<file path="src/rtl/softreg_seq_pkg.sv">
// Shared types and default sizes for the SoftReg command sequencer.
package softreg_seq_pkg;

  localparam int unsigned NUM_CMDS_DEF       = 16;
  localparam int unsigned DLY_W_DEF          = 16;
  localparam int unsigned TIMEOUT_CYCLES_DEF = 4096;

  typedef enum logic [2:0] {
    IDLE,
    DELAY,
    ISSUE,
    WAIT_RESP,
    DONE
  } seq_state_e;

  typedef struct packed {
    logic                 is_write;
    logic [31:0]          addr;
    logic [63:0]          data;
    logic [DLY_W_DEF-1:0] delay;
  } cmd_t;

endpackage

</file>
<file path="src/rtl/softreg_cmd_table.sv">
// Command storage: NUM_CMDS entries, one synchronous write port, one asynchronous read port.
module softreg_cmd_table
  import softreg_seq_pkg::*;
#(
  parameter  int unsigned NUM_CMDS = NUM_CMDS_DEF,
  localparam int unsigned IDX_W    = $clog2(NUM_CMDS)
) (
  input  logic             clk,
  input  logic             we,
  input  logic [IDX_W-1:0] wr_idx,
  input  cmd_t             wr_cmd,
  input  logic [IDX_W-1:0] rd_idx,
  output cmd_t             rd_cmd
);

  cmd_t mem [NUM_CMDS];

  always_ff @(posedge clk) begin
    if (we) mem[wr_idx] <= wr_cmd;
  end

  assign rd_cmd = mem[rd_idx];

endmodule

</file>
<file path="src/rtl/softreg_cmd_sequencer.sv">
// Programmable SoftReg request sequencer: issues table entries in order, stalls on reads.
// Optional read-response timeout enabled by defining SEQ_TIMEOUT_EN.
module softreg_cmd_sequencer
  import softreg_seq_pkg::*;
#(
  parameter  int unsigned NUM_CMDS       = NUM_CMDS_DEF,
  parameter  int unsigned DLY_W          = DLY_W_DEF,
  parameter  int unsigned TIMEOUT_CYCLES = TIMEOUT_CYCLES_DEF,
  localparam int unsigned IDX_W          = $clog2(NUM_CMDS)
) (
  input  logic             clk,
  input  logic             rst,
  input  logic             load_valid,
  input  logic [IDX_W-1:0] load_idx,
  input  logic             load_is_write,
  input  logic [31:0]      load_addr,
  input  logic [63:0]      load_data,
  input  logic [DLY_W-1:0] load_delay,
  input  logic             start,
  input  logic [IDX_W:0]   cfg_len,
  output logic             softreg_req_valid,
  output logic             softreg_req_isWrite,
  output logic [31:0]      softreg_req_addr,
  output logic [63:0]      softreg_req_data,
  input  logic             softreg_resp_valid,
  input  logic [63:0]      softreg_resp_data,
  output logic             rd_valid,
  output logic [63:0]      rd_data,
  output logic             busy,
  output logic             done,
  output logic             timeout_err
);

  localparam logic [IDX_W:0] LEN_MAX = (IDX_W + 1)'(NUM_CMDS);

  seq_state_e       state, state_next;
  logic [IDX_W-1:0] cmd_idx;
  logic [IDX_W:0]   len;
  logic [DLY_W-1:0] dly_cnt;
  logic [IDX_W-1:0] rd_idx;
  logic             table_we;
  logic             start_ok;
  logic             last;
  logic             tmo_hit;
  cmd_t             wr_cmd;
  cmd_t             cur_cmd;

  assign wr_cmd = '{is_write: load_is_write, addr: load_addr, data: load_data,
                    delay: DLY_W_DEF'(load_delay)};

  softreg_cmd_table #(.NUM_CMDS(NUM_CMDS)) u_table (
    .clk    (clk),
    .we     (table_we),
    .wr_idx (load_idx),
    .wr_cmd (wr_cmd),
    .rd_idx (rd_idx),
    .rd_cmd (cur_cmd)
  );

`ifdef SEQ_TIMEOUT_EN
  localparam int unsigned TMO_W = $clog2(TIMEOUT_CYCLES) + 1;
  logic [TMO_W-1:0] tmo_cnt;

  always_ff @(posedge clk or negedge rst) begin
    if (!rst)                   tmo_cnt <= '0;
    else if (state == ISSUE)    tmo_cnt <= '0;
    else if (state == WAIT_RESP) tmo_cnt <= tmo_cnt + 1'b1;
  end

  assign tmo_hit = (state == WAIT_RESP) && !softreg_resp_valid &&
                   (tmo_cnt == TMO_W'(TIMEOUT_CYCLES - 1));
`else
  assign tmo_hit = 1'b0;
`endif

  // The single read port serves both the entry being issued and the delay of the one that follows.
  always_comb begin
    start_ok = start && (state == IDLE || state == DONE);
    table_we = load_valid && (state == IDLE || state == DONE);
    last     = ({1'b0, cmd_idx} + 1'b1) == len;
    rd_idx   = '0;
    unique case (state)
      DELAY:            rd_idx = cmd_idx;
      ISSUE, WAIT_RESP: rd_idx = cmd_idx + 1'b1;
      default:          rd_idx = '0;
    endcase
  end

  always_comb begin
    state_next = state;
    unique case (state)
      IDLE, DONE: state_next = (start_ok && cfg_len != '0) ? DELAY : IDLE;
      DELAY:      if (dly_cnt == '0) state_next = ISSUE;
      ISSUE: begin
        if (!softreg_req_isWrite) state_next = WAIT_RESP;
        else                      state_next = last ? DONE : DELAY;
      end
      WAIT_RESP: begin
        if (softreg_resp_valid) state_next = last ? DONE : DELAY;
        else if (tmo_hit)       state_next = DONE;
      end
      default: state_next = IDLE;
    endcase
  end

  always_ff @(posedge clk or negedge rst) begin
    if (!rst) state <= IDLE;
    else      state <= state_next;
  end

  always_ff @(posedge clk or negedge rst) begin
    if (!rst) begin
      cmd_idx             <= '0;
      len                 <= '0;
      dly_cnt             <= '0;
      softreg_req_valid   <= 1'b0;
      softreg_req_isWrite <= 1'b0;
      softreg_req_addr    <= '0;
      softreg_req_data    <= '0;
      rd_valid            <= 1'b0;
      rd_data             <= '0;
      busy                <= 1'b0;
      done                <= 1'b0;
      timeout_err         <= 1'b0;
    end else begin
      softreg_req_valid   <= 1'b0;
      softreg_req_isWrite <= 1'b0;
      softreg_req_addr    <= '0;
      softreg_req_data    <= '0;
      rd_valid            <= 1'b0;

      if (start_ok) begin
        cmd_idx     <= '0;
        len         <= (cfg_len > LEN_MAX) ? LEN_MAX : cfg_len;
        done        <= (cfg_len == '0);
        busy        <= (cfg_len != '0);
        timeout_err <= 1'b0;
      end

      if (state != DELAY && state_next == DELAY)
        dly_cnt <= DLY_W'(cur_cmd.delay);
      else if (state == DELAY && dly_cnt != '0)
        dly_cnt <= dly_cnt - 1'b1;

      if (state == DELAY && dly_cnt == '0) begin
        softreg_req_valid   <= 1'b1;
        softreg_req_isWrite <= cur_cmd.is_write;
        softreg_req_addr    <= cur_cmd.addr;
        softreg_req_data    <= cur_cmd.data;
      end

      if ((state == ISSUE || state == WAIT_RESP) && state_next == DELAY)
        cmd_idx <= cmd_idx + 1'b1;

      if (state == WAIT_RESP && softreg_resp_valid) begin
        rd_valid <= 1'b1;
        rd_data  <= softreg_resp_data;
      end

      if (tmo_hit) timeout_err <= 1'b1;

      if (state != DONE && state_next == DONE) begin
        busy <= 1'b0;
        done <= 1'b1;
      end
    end
  end

endmodule
</file>
<file path="config.mk">
export PLATFORM = asap7
export DESIGN_NAME = softreg_cmd_sequencer
export DESIGN_NICKNAME = d
export VERILOG_FILES = /design/src/rtl/softreg_seq_pkg.sv /design/src/rtl/softreg_cmd_table.sv /design/src/rtl/softreg_cmd_sequencer.sv
export SDC_FILE = /design/constraint.sdc
export NUM_CORES = 2
export LEC_CHECK = 0
export BUFFER_PORTS_ARGS = -buffer_cell BUFx2_ASAP7_75t_R
export CORE_ASPECT_RATIO = 1.2
export CORE_MARGIN = 1.2
export CORE_UTILIZATION = 56
export CORNER = BC
export DETAILED_ROUTE_END_ITERATION = 10
export GPL_TIMING_DRIVEN = 0
export HOLD_SLACK_MARGIN = 15.0
export PLACE_DENSITY_LB_ADDON = 0.25
export SETUP_SLACK_MARGIN = 50.0
export SLEW_MARGIN = 20
export SYNTH_ARGS = -nofsm -noshare
export SYNTH_HDL_FRONTEND = slang
export SYNTH_HIERARCHICAL = 1
export SYNTH_MINIMUM_KEEP_SIZE = 0
export SYNTH_SLANG_ARGS = --single-unit
export TNS_END_PERCENT = 5
</file>
<file path="constraint.sdc">
# times in ps, capacitances in fF
create_clock -name clk -period 340 [get_ports clk]
set_clock_uncertainty 20 [all_clocks]
set_input_delay 0 -clock clk [delete_from_list [all_inputs] [get_ports clk]]
set_output_delay 0 -clock clk [all_outputs]
set_load 1 [all_outputs]
</file>
# After elaboration in Yosys (flattened, before gate mapping)

Memory sizes are Yosys's and may differ from the RTL's.
Cells that the tools add are included.

$add $sub $neg: 3
Muxes and demuxes: 23
Equal/unequal tests: 9
Reduce and logical (&&, ||, !) cells: 21
$lt $le $gt $ge: 1

Operator list:

| kind                                                  | number |
|---|---|
| 2-to-1 mux 64 bit                                     | 1 |
| 2-to-1 mux 16 bit                                     | 2 |
| 2-to-1 mux 32 bit                                     | 1 |
| zero test 16 bit                                      | 1 |
| nonzero test 16 bit                                   | 1 |
| subtractor 16 x 1 -> 16 bit (second input constant)   | 1 |
| 2-to-1 mux 3 bit                                      | 4 |
| one-hot mux 3 bit (4 select lines)                    | 1 |
| 2-to-1 mux 1 bit                                      | 10 |
| logical AND 1 bit                                     | 9 |
| 2-to-1 mux 4 bit                                      | 2 |
| one-hot mux 4 bit (2 select lines)                    | 1 |
| equality test 3 x 1 -> 1 bit (second input constant)  | 2 |
| equality test 3 x 2 -> 1 bit (second input constant)  | 2 |
| equality test 3 bit (second input constant)           | 2 |
| nonzero test 2 bit                                    | 3 |
| adder 4 x 1 -> 5 bit (second input constant)          | 1 |
| equality test 5 bit                                   | 1 |
| greater-than comparator 5 bit (second input constant) | 1 |
| zero test 5 bit                                       | 1 |
| 2-to-1 mux 5 bit                                      | 1 |
| nonzero test 5 bit                                    | 1 |
| adder 4 x 1 -> 4 bit (second input constant)          | 1 |
| OR reduction 2 bit                                    | 2 |
| 4 further kinds                                       | 5 |

Input bits: 191
Memory bits (writable): 1808
Output and inout port bits: 166
Bits in registers: 193
Logic and storage cells: 70
Memories kept: 1

Memory list:

| memory      | depth | width | rd ports | clocked after Yosys merged registers in | wr ports | RTL line                | source |
|---|---|---|---|---|---|---|---|
| u_table.mem | 16    | 113   | 1        | 0                                       | 1        | softreg_cmd_table.sv:16 | `cmd_t mem [NUM_CMDS];` |

# Logic depth before layout (Yosys ltp)

Depth after elaboration: 9
Mapped depth: 18
Depth with buffers taken out: 12

# Cells and area by module

Netlist, hierarchy kept.

By module, submodules not included:

| module                | area each (um^2) | cells an instance | seq. area each (um^2) | times used |
|---|---|---|---|---|
| softreg_cmd_table     | 1184.829         | 9369              | 527.213               | 1 |
| softreg_cmd_sequencer | 119.396          | 790               | 73.162                | 1 |

# Least setup slack after synthesis

OpenSTA, ideal clock, no wires.

Path kind: register to register
Start point: register state[0]
End point: register dly_cnt[15]
Setup time: 14.7 ps
Stages on the path, launching flop included: 18
Required time: 305.3 ps
Slack: -36.8 ps
Clock period less this slack: 376.8 ps
Path buffers: 6
Arrival: 342.0 ps
Path through: DFFASRHQNx1 -> INVx1 -> AND3x1 -> BUFx2 -> BUFx2 -> OR2x2 -> AO21x1 -> BUFx6f -> BUFx3 -> BUFx3 -> BUFx2 -> OA211x2 -> OA33x2 -> AND2x2 -> INVx1 -> AO32x1 -> AOI21x1 -> AO21x1

RTL lines:

| what                   | RTL line                     | source |
|---|---|---|
| start, declared        | softreg_cmd_sequencer.sv:36  | `seq_state_e state, state_next;` |
| start signal, assigned | softreg_cmd_sequencer.sv:108 | `else state <= state_next;` |
| end signal, assigned   | softreg_cmd_sequencer.sv:141 | `dly_cnt <= DLY_W'(cur_cmd.delay);` |
| end signal, assigned   | softreg_cmd_sequencer.sv:143 | `dly_cnt <= dly_cnt - 1'b1;` |
| end, declared          | softreg_cmd_sequencer.sv:39  | `logic [DLY_W-1:0] dly_cnt;` |

==> results.json <==
{
  "status": "complete, but fails checks",
  "violations": "setup timing",
  "combPwrFrac_pct": 11.3,
  "whs_path_depth": 1,
  "drc": 0,
  "nets": 13006,
  "r2r-start": "state[0]$_DFF_PN0_",
  "period_needed_ps": 382,
  "hold_path_end": "dly_cnt[13]$_DFFE_PN0P_",
  "syn_area_sq_um": 1300,
  "cts_htree_levels": 3,
  "cts_sinks": 2001,
  "core_sq_um": 2320,
  "worst_slack_ps": -41.8,
  "multi_input_area_sq_um": 586,
  "clock-root-buffer": "BUFx16f",
  "row_count": 195,
  "hold_path.class": "reg2reg",
  "min_from": "dly_cnt[13]$_DFFE_PN0P_",
  "instances_no_fill": 13383,
  "io-pin-count": 357,
  "wl_m3_mm": 20.5,
  "dieHeight_um": 55.3,
  "synth.distinct_cells": 38,
  "r2r_setup_slack_ps": -42,
  "p_sw_mw": 4.35,
  "initial_core_util_pct": 56.3,
  "synth_flop_cell": "DFFHQNx1",
  "slowest_delay_ps": 45,
  "crit_path_start_kind": "flip-flop",
  "whs_ps": 18.6,
  "cp_common_cell": "BUFx6f",
  "dr.pass1.iters": 5,
  "die-area_sq_um": 2570,
  "io_buffer_count": 353,
  "dpl_cell_area_sq_um": 1350,
  "clkTransAtPathRegs_ps": 14,
  "powerDensity_nw_per_um2": 12200,
  "layout_commonest_cell": "BUFx2",
  "ff2ff_path_depth": 15,
  "power_frac_clock_pct": 40.6,
  "end_kind": "flip-flop",
  "layout_common_cells": "BUFx2 (2913), DFFHQNx1 (1808), AO21x1 (1673)",
  "cts_buffers": 95,
  "vias": 105819,
  "hold_viol_final": 0,
  "grt_max_degree": 63,
  "post-route-util_pct": 67.7,
  "syn_avg_cell_area_sq_um": 0.128,
  "arrival_ps": 443,
  "design_area_sq_um": 1570,
  "async_reset_ff_share_pct": 9.65,
  "yosysSeqAreaShare_pct": 46.0,
  "r2r-end": "dly_cnt[0]$_DFFE_PN0P_",
  "switching_share_pct": 22.7,
  "grt_pass1_wl_mm": 56.7,
  "leakagePower_nw": 1030,
  "timing.final.crit_share_pct": 112,
  "tritoncts": "built",
  "internal_power_mw": 14.8,
  "seq_area_sq_um": 600,
  "fillers": 10922,
  "tightest_slew_ps": 200,
  "critPathKind": "reg2reg",
  "drt-m2-wl_mm": 12.2,
  "track_usage_pct": 17.9,
  "synthToLayoutAreaGrowth_pct": 20.3,
  "gp_congestion": 0.611,
  "post-dp-hpwl_mm": 25.1,
  "antenna_left": 0,
  "crit_chain": "INVx1, AND3x1, BUFx6f, BUFx6f, OR2x2, AO21x2, BUFx6f, BUFx12f, BUFx6f, BUFx3, OA211x2, OA33x2, AND2x4, OR3x1, OA211x2",
  "synth_seq_cells": 2001,
  "peakVddDrop_mv": 7.54,
  "grt_pass1_vias": 94808,
  "final_max_slew_viol_count": 0,
  "die_x_um": 46.5,
  "via_per_inst": 7.91,
  "cts_buffer_depth": 3,
  "required_ps": 402,
  "p_seq_share_pct": 48.1,
  "power_mw": 19.1,
  "crit_fanout": 10,
  "clock.fmax_mhz": 2620,
  "wl_m4_mm": 5.40,
  "drt_iter0_drc": 2772,
  "clkLatencyLatePin_ps": 87,
  "dp_cells": 11195,
  "rsz0062_at_grt": "true",
  "drv_cap": 0,
  "antenna_cells": 0,
  "routedWlPerCell_um": 2.97,
  "gr-total-overflow": 0,
  "yosys_warnings": 33,
  "routed_wl_mm": 39.8,
  "postSynthCellCount": 10159,
  "slew_headroom_pct": 37.5,
  "cpMaxStageDelayCell": "DFFASRHQNx1",
  "finalSetupViolCount": 427,
  "drive_above_1_share_pct": 39.2
}
kinds of logic (layout without fill, tap and decap cells):
group                  count (synthesis)  in the layout  share of synthesized area [%]
buffers and inverters               1997           4541                           9.15
other                                  2            194                        0.00671
AO/OA/AOI/OAI                       3077           3077                           24.0
AND/OR/NAND/NOR                     3078           3078                           20.7
flip-flops                          2001           2001                           46.0
XOR/XNOR                               4              4                         0.0492
worst max path at each step:
stage / cells after the start / to / from
final: 15 / dly_cnt[0]$_DFFE_PN0P_ / state[0]$_DFF_PN0_
after global routing: 15 / dly_cnt[0]$_DFFE_PN0P_ / state[0]$_DFF_PN0_
after CTS: 15 / softreg_req_addr[5]$_DFF_PN0_ / state[1]$_DFF_PN0_
after detailed placement: 15 / dly_cnt[15]$_DFFE_PN0P_ / state[0]$_DFF_PN0_
after global placement: 15 / dly_cnt[15]$_DFFE_PN0P_ / state[0]$_DFF_PN0_
after floorplan: 18 / dly_cnt[15]$_DFFE_PN0P_ / state[0]$_DFF_PN0_
synth_stat cells (5+ instances only):
cell type    instances  area share [%]
NOR2x1            1653              11
AND3x1              25            0.17
DFFHQNx1          1808              40
DFFASRHQNx1        193             5.6
OAI22x1              5           0.056
BUFx3              145            0.97
AND4x1              10           0.078
OA33x2             226             2.5
NAND2x1           1143             7.7
AND5x1              10           0.089
AND2x2             215             1.4
AO21x1            1675              11
AOI21x1              9           0.080
INVx1             1094             3.7
BUFx2              709             4.0
OAI21x1             10           0.089
OA21x2             236             1.8
OR3x1                8           0.054
OR2x2                6           0.040
BUFx6f              40            0.45
BUFx4f               5           0.045
OA211x2            906             8.1
cell type report:
cell class / count / share of cell area, %
well taps: 488 / 0.907
tie cells: 194 / 0.541
plain buffers: 901 / 5.16
clock inverters: 36 / 0.228
repair buffers: 2367 / 11.2
clock buffers: 141 / 3.25
multi-input cells: 6159 / 37.3
flip-flops and latches: 2001 / 38.3
inverters: 1096 / 3.06
state kept, by name, indices dropped and copies added (netlist names), 3 cells and up:
register / flops
cmd_idx: 4
len: 5
softreg_req_addr: 32
state: 3
dly_cnt: 16
u_table/mem: 1808
rd_data: 64
softreg_req_data: 64
metrics by stage:
stage	TNS [ps]	setup slack (ps)
final	-5244	-41.8
after CTS	-3856	-29.8
after global placement	-7868	-104
after detailed placement	-8088	-107
after global routing	-8395	-45.9
after floorplan	-33.5	-14.0
worst max-delay path, delay by kind of cell (launching register included):
kind            cells  cell delay, ps
buf+inv             7             120
flops               1              45
simple gates        4              63
compound gates      4             101
power groups by stage:
stage | combinational, mW | clock [mW] | sequential, mW
5_1_grt | 2.22 | 7.99 | 9.20
3_5_place_dp | 1.58 | 0 | 9.50
6_report | 2.17 | 7.77 | 9.20
3_3_place_gp | 1.57 | 0 | 9.51
4_1_cts | 2.09 | 7.75 | 9.21
2_1_floorplan | 1.26 | 0 | 9.48
layer usage:
metal	vias up	track usage [%]	part of all wire, %
M2	57261	36.9	31
M4	1127	5.12	14
M6	22	0.0119	0.025
M7	-	0.224	0.12
M1	38453	-	-
M5	28	5.00	4.3
M3	8928	39.9	51
timing repair:
item	in CTS	in global routing
hold buffers	1947	0
setup endpoints to repair	1670	1950
setup buffers	35	22
gates cloned	2	5
pin swaps	15	24
gates resized for setup	182	101
endpoints found under the hold margin	2096	0
Note: power is estimated with default switching activity, not from simulation.
